`src/rtl/alu_pipe_pkg.sv`:
```
// Shared definitions for the alu_pipe block: opcode encodings (io_opcode[3:0]),
// the sequencing FSM state type and a multiply-opcode helper.
// No ports.
package alu_pipe_pkg;

    localparam int unsigned OPW = 4;

    localparam logic [OPW-1:0] OP_ADD   = 4'h0;
    localparam logic [OPW-1:0] OP_SUB   = 4'h1;
    localparam logic [OPW-1:0] OP_SLL   = 4'h2;
    localparam logic [OPW-1:0] OP_MUL   = 4'h3;
    localparam logic [OPW-1:0] OP_SLT   = 4'h4;
    localparam logic [OPW-1:0] OP_SLTU  = 4'h6;
    localparam logic [OPW-1:0] OP_MULHU = 4'h7;
    localparam logic [OPW-1:0] OP_XOR   = 4'h8;
    localparam logic [OPW-1:0] OP_SRL   = 4'hA;
    localparam logic [OPW-1:0] OP_SRA   = 4'hB;
    localparam logic [OPW-1:0] OP_OR    = 4'hC;
    localparam logic [OPW-1:0] OP_AND   = 4'hE;

    typedef enum logic {
        IDLE = 1'b0,
        MUL  = 1'b1
    } state_t;

    // True for the two opcodes served by the iterative multiplier.
    function automatic logic is_mul_op(input logic [OPW-1:0] op);
        return (op == OP_MUL) || (op == OP_MULHU);
    endfunction

endpackage

```
`src/rtl/alu_pipe_mul.sv`:
```
// Iterative unsigned shift-add multiplier, one multiplier bit per clock.
// Ports:
//   clock, reset  - clock and asynchronous active-high reset
//   start         - load a/b and begin; ignored bits while busy are not sampled
//   a, b          - multiplicand and multiplier (XLEN bits each)
//   done          - one-cycle pulse, product valid while high
//   product       - full 2*XLEN-bit unsigned product
module alu_pipe_mul #(
    parameter int unsigned XLEN = 32
) (
    input  logic                clock,
    input  logic                reset,
    input  logic                start,
    input  logic [XLEN-1:0]     a,
    input  logic [XLEN-1:0]     b,
    output logic                done,
    output logic [2*XLEN-1:0]   product
);

    localparam int unsigned CW = $clog2(XLEN + 1);

    logic            busy;
    logic [CW-1:0]   count;
    logic [XLEN-1:0] mcand;
    logic [XLEN-1:0] acc_hi;
    logic [XLEN-1:0] acc_lo;
    logic [XLEN:0]   sum_c;

    // Partial-product add; the carry becomes the new top bit after the right shift.
    assign sum_c   = {1'b0, acc_hi} + (acc_lo[0] ? {1'b0, mcand} : '0);
    assign product = {acc_hi, acc_lo};

    // acc_lo starts as the multiplier and is consumed LSB-first as product bits shift in.
    always_ff @(posedge clock or posedge reset) begin
        if (reset) begin
            busy   <= 1'b0;
            done   <= 1'b0;
            count  <= '0;
            mcand  <= '0;
            acc_hi <= '0;
            acc_lo <= '0;
        end else begin
            done <= 1'b0;
            if (start) begin
                busy   <= 1'b1;
                count  <= '0;
                mcand  <= a;
                acc_hi <= '0;
                acc_lo <= b;
            end else if (busy) begin
                {acc_hi, acc_lo} <= {sum_c, acc_lo[XLEN-1:1]};
                count            <= count + CW'(1);
                if (count == CW'(XLEN - 1)) begin
                    busy <= 1'b0;
                    done <= 1'b1;
                end
            end
        end
    end

endmodule

```
`src/rtl/alu_pipe.sv`:
```
// Single-issue ALU with one registered output stage and valid/ready handshakes.
// Optional multiplier (MUL / MULHU) enabled by defining ALU_PIPE_MUL_EN.
// Ports:
//   clock, reset             - clock and asynchronous active-high reset
//   io_in_valid/io_in_ready  - operation offer / acceptance
//   io_a, io_b, io_opcode    - operands and opcode (only [3:0] decoded)
//   io_out_valid/io_out_ready- result offer / consumption
//   io_result, io_zero       - registered result and its zero flag
module alu_pipe
    import alu_pipe_pkg::*;
#(
    parameter int unsigned XLEN = 32
) (
    input  logic            clock,
    input  logic            reset,
    input  logic            io_in_valid,
    output logic            io_in_ready,
    input  logic [XLEN-1:0] io_a,
    input  logic [XLEN-1:0] io_b,
    input  logic [5:0]      io_opcode,
    output logic            io_out_valid,
    input  logic            io_out_ready,
    output logic [XLEN-1:0] io_result,
    output logic            io_zero
);

    localparam int unsigned SHW = $clog2(XLEN);

    logic [OPW-1:0]  op_c;
    logic [SHW-1:0]  shamt_c;
    logic            accept_c;
    logic            is_mul_c;
    logic            load_c;
    logic [XLEN-1:0] alu_c;
    logic [XLEN-1:0] load_val_c;
    logic            unused_opcode_c;

    assign op_c            = io_opcode[OPW-1:0];
    assign unused_opcode_c = ^io_opcode[5:4];
    assign shamt_c         = io_b[SHW-1:0];
    assign accept_c        = io_in_valid && io_in_ready;

    // Single-cycle datapath; unassigned opcodes (and multiply codes) give 0.
    always_comb begin
        alu_c = '0;
        case (op_c)
            OP_ADD:  alu_c = io_a + io_b;
            OP_SUB:  alu_c = io_a - io_b;
            OP_XOR:  alu_c = io_a ^ io_b;
            OP_OR:   alu_c = io_a | io_b;
            OP_AND:  alu_c = io_a & io_b;
            OP_SLL:  alu_c = io_a << shamt_c;
            OP_SRL:  alu_c = io_a >> shamt_c;
            OP_SRA:  alu_c = XLEN'($signed(io_a) >>> shamt_c);
            OP_SLT:  alu_c = XLEN'($signed(io_a) < $signed(io_b));
            OP_SLTU: alu_c = XLEN'(io_a < io_b);
            default: alu_c = '0;
        endcase
    end

`ifdef ALU_PIPE_MUL_EN
    state_t            state;
    state_t            state_next;
    logic              mul_start_c;
    logic              mul_done;
    logic              hi_sel;
    logic [2*XLEN-1:0] mul_product;

    assign is_mul_c    = is_mul_op(op_c);
    assign io_in_ready = (state != MUL) && (!io_out_valid || io_out_ready);

    // FSM state register.
    always_ff @(posedge clock or posedge reset) begin
        if (reset) begin
            state <= IDLE;
        end else begin
            state <= state_next;
        end
    end

    // MUL is left on the same edge the product is written to the output
    // register, so no new operation can collide with that write.
    always_comb begin
        state_next  = state;
        mul_start_c = 1'b0;
        case (state)
            IDLE: begin
                if (accept_c && is_mul_c) begin
                    state_next  = MUL;
                    mul_start_c = 1'b1;
                end
            end
            MUL: begin
                if (mul_done) begin
                    state_next = IDLE;
                end
            end
            default: state_next = IDLE;
        endcase
    end

    // Remembers whether the running multiply returns the high half.
    always_ff @(posedge clock or posedge reset) begin
        if (reset) begin
            hi_sel <= 1'b0;
        end else if (mul_start_c) begin
            hi_sel <= (op_c == OP_MULHU);
        end
    end

    alu_pipe_mul #(
        .XLEN (XLEN)
    ) u_mul (
        .clock   (clock),
        .reset   (reset),
        .start   (mul_start_c),
        .a       (io_a),
        .b       (io_b),
        .done    (mul_done),
        .product (mul_product)
    );

    // Output-stage load select: single-cycle result or finished product.
    always_comb begin
        load_c     = accept_c && !is_mul_c;
        load_val_c = alu_c;
        if ((state == MUL) && mul_done) begin
            load_c     = 1'b1;
            load_val_c = hi_sel ? mul_product[2*XLEN-1:XLEN] : mul_product[XLEN-1:0];
        end
    end
`else
    assign is_mul_c    = 1'b0;
    assign io_in_ready = !io_out_valid || io_out_ready;

    // Output-stage load select: single-cycle result only.
    always_comb begin
        load_c     = accept_c && !is_mul_c;
        load_val_c = alu_c;
    end
`endif

    // Output register: a load wins over a consume, so valid stays high back-to-back.
    always_ff @(posedge clock or posedge reset) begin
        if (reset) begin
            io_out_valid <= 1'b0;
            io_result    <= '0;
            io_zero      <= 1'b0;
        end else if (load_c) begin
            io_out_valid <= 1'b1;
            io_result    <= load_val_c;
            io_zero      <= (load_val_c == '0);
        end else if (io_out_valid && io_out_ready) begin
            io_out_valid <= 1'b0;
        end
    end

endmodule
```
`config.mk`:
```
export PLATFORM = asap7
export DESIGN_NAME = alu_pipe
export DESIGN_NICKNAME = d
export VERILOG_FILES = /design/src/rtl/alu_pipe_pkg.sv /design/src/rtl/alu_pipe_mul.sv /design/src/rtl/alu_pipe.sv
export SDC_FILE = /design/constraint.sdc
export NUM_CORES = 1
export LEC_CHECK = 0
export ABC_AREA = 1
export BUFFER_PORTS_ARGS = -buffer_cell BUFx2_ASAP7_75t_R
export CAP_MARGIN = 20
export CORE_MARGIN = 1.2
export CORE_UTILIZATION = 43
export CORNER = TC
export CTS_CLUSTER_SIZE = 40
export DETAILED_ROUTE_END_ITERATION = 16
export PLACE_DENSITY = 0.63
export SLEW_MARGIN = 20
export SYNTH_ARGS = -nofsm -noshare
export SYNTH_HDL_FRONTEND = slang
export SYNTH_SLANG_ARGS = --single-unit
```
`constraint.sdc`:
```
# times in ps, capacitances in fF
create_clock -name clock -period 1350 [get_ports clock]
set_input_delay 405 -clock clock [delete_from_list [all_inputs] [get_ports clock]]
set_output_delay 405 -clock clock [all_outputs]
set_load 1 [all_outputs]
```
# After elaboration in Yosys (flattened, before gate mapping)
# Cells that the tools add are included.
op_classes:
  n_addsub: 2
  mul: 0
  div_mod_pow: 0
  order_cmp: 2
  n_eq_ne: 9
  shift: 3
  n_mux: 3
  bitwise: 3
  reduce_logical: 7
ops:
  columns: ["cell", "count"]
  rows:
  - ["32-bit case mux with 10 select lines", 1]
  - ["32-bit less-than comparator", 2]
  - ["32-bit adder", 1]
  - ["32-bit bitwise AND", 1]
  - ["32-bit zero test", 1]
  - ["32-bit OR", 1]
  - ["32-bit by 5-bit left shift with 32-bit output", 1]
  - ["32-bit by 5-bit >> shifter with 32-bit output", 1]
  - ["32-bit by 5-bit >>> shifter with 32-bit output", 1]
  - ["32-bit subtractor", 1]
  - ["32-bit XOR", 1]
  - ["4-bit == test, second input constant", 5]
  - ["4-bit by 3-bit == test with 1-bit output, second input constant", 2]
  - ["4-bit by 1-bit == test with 1-bit output, second input constant", 1]
  - ["4-bit by 2-bit == test with 1-bit output, second input constant", 1]
  - ["4-bit zero test", 1]
  - ["1-bit logical AND", 2]
  - ["1-bit 2-to-1 mux", 2]
  - ["2-bit nonzero test", 1]
  - ["1-bit zero test", 1]
  - ["1-bit logical OR", 1]
totals:
  regBits: 34
  latchBits: 0
  mem_bits_rw: 0
  rom_bits: 0
  inputBits: 74
  memories: 0

# Longest topological paths before layout
# Gate-level depths: netlist (run 1).
depth:
  depth_word: 4
  mapped_depth: 18
  ltp_nobuf: 17

# Worst setup path after synthesis (run 1)
# No wires, ideal clock.
synth_timing:
  kind: "input to output"
  start: "input io_out_ready"
  end: "output io_in_ready"
  arrival_time_ps: 428.4
  required_ps: 945.0
  path_slack_ps: 516.6
  path_stages: 2
  cell_sequence: "INVx1 -> NAND2x1"
synth_between:
  elab_chain_len: 1
synth_rtl:
  columns: ["element", "line", "source"]
  rows:
  - ["start, declared", "alu_pipe.sv:22", "input logic io_out_ready,"]
  - ["1-bit logical OR", "alu_pipe.sv:134", "assign io_in_ready = !io_out_valid || io_out_ready;"]
  - ["end, declared", "alu_pipe.sv:17", "output logic io_in_ready,"]
# No other way between the ends.

# Final worst setup path (run 1)
layout_timing:
  start: "input io_b[0]"
  end: "register io_zero"
layout_between:
  elab_chain_len: 3
  elab_cells_between_ends: 12
layout_rtl:
  columns: ["element", "line", "source"]
  rows:
  - ["start, declared", "alu_pipe.sv:19", "input logic [XLEN-1:0] io_b,"]
  - ["32-bit subtractor, or another cell as far along", "alu_pipe.sv:48", "OP_SUB: alu_c = io_a - io_b;"]
  - ["32-bit case mux with 10 select lines (*)", "alu_pipe.sv:46", "case (op_c)"]
  - ["32-bit zero test (*)", "alu_pipe.sv:152", "io_zero <= (load_val_c == '0);"]
  - ["end signal, assigned", "alu_pipe.sv:152", null]
  - ["end, declared", "alu_pipe.sv:24", "output logic io_zero"]
# Mark *: on every way between the ends. The rest lies on a longest branch, timed or not.
# A chain may end at the register's enable or synchronous reset.

==> results of run 1 <==
-- flip-flops by register name, indices dropped and copies added, names as in the netlist --
register / count
io_result: 32
io_zero: 1
io_out_valid: 1
-- layout make-up --
cell class	count	area, um2
fill	2811	279
timing repair buffer	121	9.20
clock buffer	7	1.02
inverter	267	12.0
clock inverter	1	0.0729
sequential	34	12.9
multi-input combinational	1733	184
tie	34	1.49
tap	166	4.84
-- logic make-up after synthesis --
logic type | count (synthesis)
fa+ha+maj | 4
buf+inv | 380
xor+xnor | 58
compound gates | 819
other cells | 1
flops | 34
simple gates | 852
-- Yosys cell counts, drive strengths merged --
cell type,number
OAI22,6
XOR2,30
OR3,22
XNOR2,28
MAJ,2
AO22,2
AND3,24
AOI211,6
NOR2,303
INV,267
NAND2,345
TIEHI,1
AO32,4
OA21,59
OAI21,307
AOI22,5
BUF,113
AND2,75
AOI21,306
AOI221,2
OR2,9
FA,2
NOR3,33
NAND3,35
OA211,1
DFFASRHQN,34
AND4,3
OA22,7
AO21,114
OR4,3
-- placed cells by master, fill, tap and decap left out, types with 2 or more instances in the layout --
| master | n |
|---|---|
| AOI22x1 | 5 |
| OR3x1 | 22 |
| AOI21x1 | 306 |
| NAND2x1 | 328 |
| NOR3x1 | 33 |
| INVx1 | 250 |
| AOI211x1 | 6 |
| XOR2x2 | 30 |
| DFFASRHQNx1 | 34 |
| INVx3 | 5 |
| TIEHIx1 | 34 |
| BUFx3 | 16 |
| NAND3x1 | 34 |
| INVx2 | 13 |
| BUFx8 | 5 |
| NOR2x1 | 290 |
| AO21x1 | 114 |
| OAI21x1 | 307 |
| AOI221x1 | 2 |
| AND4x1 | 2 |
| OAI22x1 | 6 |
| OR4x1 | 3 |
| FAx1 | 2 |
| XNOR2x2 | 28 |
| OA21x2 | 59 |
| NAND2x2 | 17 |
| OA22x2 | 7 |
| AO32x1 | 4 |
| BUFx2 | 105 |
| AO22x1 | 2 |
| AND3x1 | 24 |
| BUFx6f | 2 |
| AND2x2 | 74 |
| NOR2x2 | 13 |
| OR2x2 | 9 |
| MAJx2 | 2 |
-- critical path, delay by kind of cell --
kind	cells	cell delay, ps
adders and majority gates	1	46
and+or+nand+nor	10	218
buffers and inverters	3	140
AOI/OAI and AO/OA	4	97
-- where the power goes --
| group | switching, uW | leakage [uW] | total, uW | internal [uW] |
|---|---|---|---|---|
| registers | 1.99 | 0.00532 | 29.2 | 27.2 |
| clock network | 10.6 | 0.00141 | 25.0 | 14.3 |
| logic | 133 | 0.160 | 199 | 65.5 |
| total | 146 | 0.167 | 253 | 107 |
-- worst paths after layout --
check | from | endpoint | slack [ps]
setup / recovery | io_b[0] | io_zero | 451
hold / removal | io_result[3] | io_result[3] | 59
setup reg to reg | io_out_valid | io_zero | 862
hold reg to reg | io_result[3] | io_result[3] | 59
max in group asynchronous | reset | io_result[1] | 925
min in group asynchronous | reset | io_result[18] | 394
-- stage by stage --
step | worst slack [ps] | instances | hold slack (ps) | power (uW)
6_report | 451 | 2363 | 59.0 | 253
5_1_grt | 438 | 2363 | 61.5 | 262
4_1_cts | 456 | 2361 | 59.0 | 251
3_5_place_dp | 402 | 2353 | 59.3 | 226
3_3_place_gp | 410 | 2353 | 60.3 | 225
2_1_floorplan | 517 | 2181 | 56.3 | 195
-- metal layers --
metal  track usage  vias up  share of wire
M1               -     7105              -
M2           0.305    10607           0.35
M3           0.273     1346           0.50
M4          0.0289      107           0.13
M5          0.0194        4          0.026
M6               0        0        0.00029
M7               0        -              0
==> results by group, run 1 <==
Cells and area
  – Share of layout cells above drive strength 1: 0.177
  – N_diodes: 0
  – Design Area, Final: 225 um2
  – Fin nets: 2,272
  – Area grow syn2layout: 2.87%
  – Post-layout util: 0.447

Synthesis
  – Syn Area/Cell: 0.102 um2
  – Post-Syn Instances: 2,148
  – Area leader, netlist: OAI21x1
  – Yosys cell types: 44
  – Mapped Area: 219 um2
  – Largest family of logic cells by synthesized area: compound AO/OA/AOI/OAI gates
  – Register area share after synthesis: 0.0588
  – Top cell type's share of synthesized area: 0.163
  – Simple-gate area share of the yosys netlist: 0.372
  – Register bit total from synthesis: 34
  – Compound-Gate Fraction of Synth Area: 0.422
  – Ys Warns: 1
  – Area contributors post-synth: OAI21x1 16%, AOI21x1 16%, NAND2x1 13%
  – Xor/xnor cell area share of the yosys netlist: 0.0425
  – Synthesized-area fraction occupied by adder cells: 0.00306

Timing
  – Max Slew Vio Count: 0
  – Least-Margin Pin Slew: 250 ps
  – Unrepaired setup endpoints after global routing: false
  – Achievable Freq: 1110 MHz
  – # setup viols final: 0
  – Max-Slew Margin vs Limit: 0.220
  – Layout Skew: 1.82 ps
  – Final Hold Fails: 0
  – Crit share post-route: 0.666
  – Total negative slack: 0 ps
  – Final min period: 899 ps

Global route
  – First-pass GRT wire length: 9950 um
  – Overall routing resource usage: 0.130
  – Vias in the first global route: 16,720
  – GR Overflow Total: 0
  – Largest net degree at the start of global routing: 59

Drt
  – Wire length on M3: 3400 um
  – Final ANT Viol Nets: 0
  – DRT Wirelength: 6860 um
  – M4 WL: 882 um
  – Initial DRC count: 298
  – Via/cell ratio: 8.11
  – WL M2: 2400 um
  – Drt first pass iters: 5
  – DRC errors left: 0
  – WL per Instance: 2.90 um
  – Vias after detailed routing: 19,169

Critical path
  – Critical path type: input port to flip-flop
  – Crit path capture type: flip-flop
  – Required time worst endpoint: 1379 ps
  – CP Launch Type: input port
  – Critical Path, Cell by Cell: BUFx2 > BUFx3 > NAND2x1 > INVx1 > FAx1 > NAND2x1 > AOI21x1 > NAND2x1 > AOI21x1 > OAI21x1 > NAND2x1 > AND2x2 > NOR2x1 > NOR2x1 > NAND2x1 > NOR3x1 > NAND2x1 > OAI21x1
  – CP Max Fanout: 28
  – Worst EP arrival: 928 ps
  – Critical Path Most Common Cell: NAND2x1
  – Worst stage delay on the critical path: 66 ps
  – Worst Reg-to-Reg Cells: 17
  – Slowest cell on crit path: BUFx3

Clock tree
  – Num CTS Buffers: 5
  – H-Tree Depth: 2
  – Clk Tree Root Cell: BUFx8
  – Hold Buf Count CTS: 0
  – Clock latency on the worst-skew pair: 47 ps
  – CTS tree: built
  – Reg clk slew, reported paths: 14 ps
  – Number of gates resized after cts: 0
  – CTS max path bufs: 2
  – Post-CTS Setup Bufs: 0
  – # clock sinks: 34

Status
  – Status: finished, final reports clean

Floorplanning
  – Die area: 624 um2
  – Die height: 25.0 um
  – CORE AREA: 505 um2
  – Starting Density: 0.434
  – Die X: 25.0 um
  – Row Count: 83
  – I/O Pins: 109

Placement
  – IO Port Bufs: 106
  – Gp weighted congestion: 0.663
  – DP Area: 224 um2
  – Hpwl dp: 5890 um

Min path
  – Worst Hold Class: flip-flop to flip-flop
  – Worst hold path cell count: 1

Power and ir drop
  – Peak supply drop: 0.837 mV
  – Cell Pwr Density: 1120 nW/um2
  – Leakage: 0.167 uW

Flow run
  – Max cap viols: 0
No activity file was read; power rests on OpenSTA's default activity.
==> inputs of run 2 (changes only) <==
==> constraint.sdc (replaced) <==
# times in ps, capacitances in fF
create_clock -name clock -period 830 [get_ports clock]
set_input_delay 249 -clock clock [delete_from_list [all_inputs] [get_ports clock]]
set_output_delay 249 -clock clock [all_outputs]
set_load 1 [all_outputs]
==> run 2 against run 1 <==
Total power grew 62%. Non-clock buffer count grew 6. Clock skew grew 0.099 ps. Global-route usage is essentially flat. Design area grew 0.31%. Combinational power grew 62%. Sequential power grew 62%. Register-to-register slack lost 450 ps. Setup slack lost 290 ps. Sequential share of layout area is essentially flat. Wire length shrank 0.34%. Critical endpoint unchanged.
==> results by group, run 2 (synthesized netlist as in run 1, its figures left out) <==
Timing
  – Total negative slack: 0 ps (unchanged)
  – Achievable Freq: 1490 MHz
  – Crit share post-route: 0.808
  – Unrepaired setup endpoints after global routing: false
  – Final Hold Fails: 0 (unchanged)
  – Hold Worst Slack: 60.0 ps (+1.03 ps)
  – # setup viols final: 0 (unchanged)
  – Final min period: 671 ps
  – Max-Slew Margin vs Limit: 0.299 (+0.0794)
  – Layout Skew: 1.92 ps (+0.0990 ps)
  – Least-Margin Pin Slew: 224 ps (-25.4 ps)
  – Max Slew Vio Count: 0 (unchanged)

Floorplanning
  – Die height: 25.0 um (unchanged)
  – CORE AREA: 505 um2 (unchanged)
  – Die X: 25.0 um (unchanged)
  – I/O Pins: 109 (unchanged)
  – Row Count: 83 (unchanged)
  – Starting Density: 0.434 (unchanged)
  – Die area: 624 um2 (unchanged)

Min path
  – Worst hold path cell count: 1 (unchanged)
  – Worst Hold Class: flip-flop to flip-flop
  – Hold_sp: io_result[3]
  – Hold Path End: io_result[3]

Placement
  – IO Port Bufs: 106 (unchanged)
  – Gp weighted congestion: 0.664 (about the same)
  – Hpwl dp: 5970 um (+1.4%)
  – Placed cell count: 2,361 (+0.34%)

Power and ir drop
  – P_int: 174 uW (+63%)
  – Share of total power in combinational logic: 0.786 (about the same)
  – NetSw: 237 uW (+62%)
  – Cell Pwr Density: 1820 nW/um2 (+62%)
  – Peak supply drop: 1.33 mV (+59%)
  – Pwr Total: 411 uW (+62%)
  – Leakage: 0.168 uW (+0.55%)
  – Seq pwr share: 0.115 (about the same)
  – Switch share: 0.577 (about the same)
  – Clk pwr share: 0.099 (about the same)

Cells and area
  – Commonest non-fill, non-tap cell in the layout: NAND2x1
  – Flip-flop count of the largest register after layout: 32 (unchanged)
  – Biggest regs: io_result x32, io_out_valid x1, io_zero x1
  – Share of layout cells above drive strength 1: 0.179 (+0.00224)
  – Area grow syn2layout: 3.19%
  – Non-filler cells, final: 2,369 (+0.25%)
  – N_diodes: 0 (unchanged)
  – Register bank with the most flops: io_result
  – Fin nets: 2,278 (+0.26%)
  – Most frequent cells in the layout: 328 x NAND2x1, 307 x OAI21x1, 306 x AOI21x1

Critical path
  – Worst r2r src: io_out_valid
  – Worst stage delay on the critical path: 73 ps (+7 ps)
  – Critical Path Most Common Cell: OAI21x1
  – Required time worst endpoint: 859 ps (-520 ps)
  – R2r setup slk: 412 ps (-449 ps)
  – CP Max Fanout: 41 (+46%)
  – Slowest cell on crit path: BUFx3
  – Worst reg2reg endpoint: io_zero
  – CP Buf/Inv Count: 2 (-1)
  – Worst EP arrival: 700 ps (-228 ps)
  – CP top delay family: simple AND/OR/NAND/NOR gates
  – Crit path capture type: flip-flop
  – Critical Path, Cell by Cell: BUFx2 > BUFx3 > NAND2x1 > AOI21x1 > OR2x2 > NAND2x1 > NOR2x1 > OAI21x1 > OAI21x1 > NOR2x1 > OAI21x1 > NOR2x1 > NAND2x1 > NOR3x1 > NAND3x1 > OAI21x1
  – CP Launch Type: input port
  – Critical path type: input port to flip-flop
  – Worst Reg-to-Reg Cells: 16 (-1)

Drt
  – DRC errors left: 0 (unchanged)
  – Final ANT Viol Nets: 0 (unchanged)
  – DRT Wirelength: 6840 um (-0.34%)
  – Initial DRC count: 353 (+18%)
  – WL per Instance: 2.89 um (-0.59%)
  – Via/cell ratio: 8.06 (-0.60%)
  – Vias after detailed routing: 19,103 (-0.34%)
  – Drt first pass iters: 4 (-1)

Global route
  – Vias in the first global route: 16,748 (+0.17%)
  – First-pass GRT wire length: 9900 um (-0.47%)
  – Largest net degree at the start of global routing: 71 (+20%)
  – Overall routing resource usage: 0.130 (-0.000404)
  – GR Overflow Total: 0 (unchanged)

Clock tree
  – Post-CTS Setup Bufs: 0 (unchanged)
  – Clock latency on the worst-skew pair: 47 ps (about the same)
  – H-Tree Depth: 2 (unchanged)
  – Number of gates resized after cts: 0 (unchanged)
  – Hold Buf Count CTS: 0 (unchanged)
  – CTS max path bufs: 2 (unchanged)
  – Clk Tree Root Cell: BUFx8
  – Reg clk slew, reported paths: 15 ps (about the same)
  – CTS tree: built
  – # clock sinks: 34 (unchanged)
  – Num CTS Buffers: 5 (unchanged)

Status
  – Status: finished, final reports clean

Flow run
  – Max cap viols: 0 (unchanged)
[run 2: worst register-to-register path: stages, from the launching register on]
cell and delay, ps:
DFFASRHQNx1 55, INVx1 16, NAND2x1 21, AND2x2 63, INVx2 42, NOR2x1 20
OA21x2 25, OAI21x1 12, NOR2x1 15, NAND2x1 14, NOR2x1 26, NAND2x1 17
NOR2x1 16, NAND3x1 16, NOR3x1 17, NAND2x1 13, OAI21x1 13
[run 2: final cells by class]
class                   instances  area (um2)
clock buffers                   7        1.02
clock inverters                 1      0.0729
fillers                      2817         279
inverters                     267        12.0
multi-input cells            1733         184
flip-flops and latches         34        12.9
well taps                     166        4.84
tie cells                      34        1.49
repair buffers                127        9.90
[run 2: metal layers]
layer  vias to the layer above  GRT usage  routed length [um]
M7                           -          0                   0
M6                           0          0                   2
M5                           6     0.0241                 211
M4                         130     0.0359                 940
M3                        1350      0.269                3330
M2                       10500      0.298                2350
M1                        7117          -                   -
[run 2: power groups by stage]
stage	Clock, uW	Sequential, uW	Combinational [uW]
after CTS	40.8	47.4	321
final	40.7	47.4	323
after global placement	0	48.1	318
after global routing	42.8	47.7	336
after detailed placement	0	48.2	320
after floorplan	0	47.8	270
[run 2: stage by stage]
step	area, um2	setup WS, ps	utilization
after floorplan	221	229	-
after global placement	225	121	0.446
after detailed placement	225	120	0.446
after CTS	226	172	0.448
after global routing	226	147	0.448
final	226	159	0.448
[run 2: worst max path at each step]
| stage | cells past startpoint | start | end |
|---|---|---|---|
| 6_report | 16 | io_b[0] | io_zero |
| 2_1_floorplan | 17 | io_b[0] | io_zero |
| 3_3_place_gp | 16 | io_b[0] | io_zero |
| 3_5_place_dp | 16 | io_b[0] | io_zero |
| 5_1_grt | 15 | io_b[0] | io_zero |
| 4_1_cts | 16 | io_b[0] | io_zero |
==> inputs of run 3 (changes only) <==
==> constraint.sdc (replaced) <==
# times in ps, capacitances in fF
create_clock -name clock -period 705 [get_ports clock]
set_input_delay 211.5 -clock clock [delete_from_list [all_inputs] [get_ports clock]]
set_output_delay 211.5 -clock clock [all_outputs]
set_load 1 [all_outputs]
==> run 3 against run 2 <==
Via count grew 0.67%. Core utilization up 0.33 points. Clock power grew 17%. Clock-buffer cell count fell by 1. Total power grew 18%. Sequential cell count is the same. Global-route usage is essentially flat. First-iteration DRC count shrank 5.1%.
==> results by group, run 3 (synthesized netlist as in run 1, its figures left out) <==
Drt
  – DRC errors left: 0 (unchanged)
  – Via/cell ratio: 8.06 (about the same)
  – WL M2: 2370 um (+0.89%)
  – Vias after detailed routing: 19,231 (+0.67%)
  – Final ANT Viol Nets: 0 (unchanged)
  – M4 WL: 911 um (-3.1%)
  – WL per Instance: 2.87 um (-0.55%)
  – Drt first pass iters: 4 (unchanged)
  – Max layer used: M5
  – Wire length on M3: 3400 um (+1.9%)
  – Initial DRC count: 335 (-5.1%)
  – DRT Wirelength: 6840 um (+0.12%)

Critical path
  – Crit path capture type: flip-flop
  – Critical Path, Cell by Cell: BUFx2 > INVx2 > NAND2x1 > AOI21x1 > NAND2x1 > INVx1 > NAND2x1 > AOI21x1 > AND2x2 > OR4x1 > NOR2x1 > NAND2x1 > NOR2x1 > NAND3x1 > OAI21x1
  – Worst stage delay on the critical path: 61 ps (-13 ps)
  – Critical path type: input port to flip-flop
  – Critical Path Most Common Cell: NAND2x1
  – Worst EP arrival: 637 ps (-62 ps)
  – CP Max Fanout: 20 (-51%)
  – CP Launch Type: input port
  – CP top delay family: simple AND/OR/NAND/NOR gates
  – Required time worst endpoint: 733 ps (-126 ps)
  – CP Buf/Inv Count: 3 (+1)
  – Slowest cell on crit path: INVx2

Timing
  – Achievable Freq: 1640 MHz
  – # setup viols final: 0 (unchanged)
  – Least-Margin Pin Slew: 164 ps (-59.9 ps)
  – Max-Slew Margin vs Limit: 0.487 (+0.187)
  – Hold Worst Slack: 60.3 ps (+0.265 ps)
  – Unrepaired setup endpoints after global routing: false
  – Total negative slack: 0 ps (unchanged)
  – Crit share post-route: 0.864
  – Max Slew Vio Count: 0 (unchanged)
  – Layout Skew: 1.58 ps (-0.340 ps)
  – Final Hold Fails: 0 (unchanged)
  – Final min period: 609 ps

Cells and area
  – Non-filler cells, final: 2,385 (+0.68%)
  – Fin nets: 2,296 (+0.79%)
  – Biggest regs: io_result x32, io_out_valid x1, io_zero x1
  – N_diodes: 0 (unchanged)
  – Multi-input gate area: 184 um2 (unchanged)
  – Most frequent cells in the layout: 328 x NAND2x1, 307 x OAI21x1, 306 x AOI21x1
  – Area grow syn2layout: 3.95%
  – Commonest non-fill, non-tap cell in the layout: NAND2x1
  – Post-layout util: 0.451 (+0.00326)
  – FILL cells: 2,776 (-1.5%)
  – Share of layout cells above drive strength 1: 0.185 (+0.00592)
  – FF+latch area: 12.9 um2 (unchanged)
  – Flip-flop count of the largest register after layout: 32 (unchanged)
  – Register bank with the most flops: io_result

Clock tree
  – H-Tree Depth: 2 (unchanged)
  – # clock sinks: 34 (unchanged)
  – Clock latency on the worst-skew pair: 46 ps (about the same)
  – Reg clk slew, reported paths: 13 ps (about the same)
  – Number of gates resized after cts: 0 (unchanged)
  – Hold Buf Count CTS: 0 (unchanged)
  – CTS max path bufs: 2 (unchanged)
  – Num CTS Buffers: 5 (unchanged)
  – CTS tree: built
  – Post-CTS Setup Bufs: 0 (unchanged)
  – Clk Tree Root Cell: BUFx8

Placement
  – Gp weighted congestion: 0.658 (-0.81%)
  – IO Port Bufs: 106 (unchanged)
  – Placed cell count: 2,379 (+0.76%)
  – Hpwl dp: 6000 um (+0.58%)

Status
  – Status: finished, final reports clean

Floorplanning
  – CORE AREA: 505 um2 (unchanged)
  – I/O Pins: 109 (unchanged)
  – Die X: 25.0 um (unchanged)
  – Row Count: 83 (unchanged)
  – Starting Density: 0.434 (unchanged)
  – Die area: 624 um2 (unchanged)
  – Die height: 25.0 um (unchanged)

Power and ir drop
  – Cell Pwr Density: 2130 nW/um2 (+17%)
  – Peak supply drop: 1.51 mV (+13%)
  – Leakage: 0.170 uW (+1.5%)

Flow run
  – Max cap viols: 0 (unchanged)

Global route
  – Overall routing resource usage: 0.130 (+0.000361)
  – GR Overflow Total: 0 (unchanged)
  – Largest net degree at the start of global routing: 71 (unchanged)
  – Vias in the first global route: 16,991 (+1.5%)
  – First-pass GRT wire length: 9960 um (+0.57%)

Min path
  – Worst Hold Class: flip-flop to flip-flop
## run 3: cell count changes in the layout (fill, tap and decap cells not counted)
cell    before  now
BUFx3       20   36
BUFx2      105  103
BUFx6f       3    5
BUFx8        5    6
INVx3        5    4
## run 3: through the flow
step / power [uW] / cell area (um2) / setup slack (ps)
2_1_floorplan: 374 / 221 / 141
3_3_place_gp: 433 / 227 / 59.6
3_5_place_dp: 435 / 227 / 55.5
4_1_cts: 483 / 228 / 105
5_1_grt: 503 / 228 / 84.1
6_report: 486 / 228 / 95.7
## run 3: layer usage
layer  global-route usage  vias up
M2                  0.300    10674
M7                      0        -
M5                 0.0189        0
M6                      0        0
M1                      -     7151
M3                  0.275     1292
M4                 0.0331      114
## run 3: worst paths after layout
path	start	to	slack, ps	depth (start not counted)
worst min-delay path	io_result[3]	io_result[3]	60	1
worst max register to register	io_out_valid	io_zero	350	16
worst max-delay path	io_b[0]	io_zero	96	15
min in group asynchronous	reset	io_result[18]	198	3
max in group asynchronous	reset	io_result[8]	474	3
worst min register to register	io_result[3]	io_result[3]	60	1
## run 3: power breakdown
| part | internal [uW] | switching, uW | total, uW | leakage, uW |
|---|---|---|---|---|
| registers | 52.1 | 3.75 | 55.8 | 0.00532 |
| logic | 126 | 256 | 382 | 0.164 |
| clock network | 28.8 | 18.7 | 47.5 | 0.00143 |
| total | 207 | 278 | 486 | 0.170 |
## run 3: layout make-up
class / instances / share of cell area
inverter: 267 / 0.0526
timing repair buffer: 145 / 0.0509
sequential: 34 / 0.0566
tap: 166 / 0.0213
multi-input combinational: 1733 / 0.808
clock buffer: 6 / 0.00461
tie: 34 / 0.00653
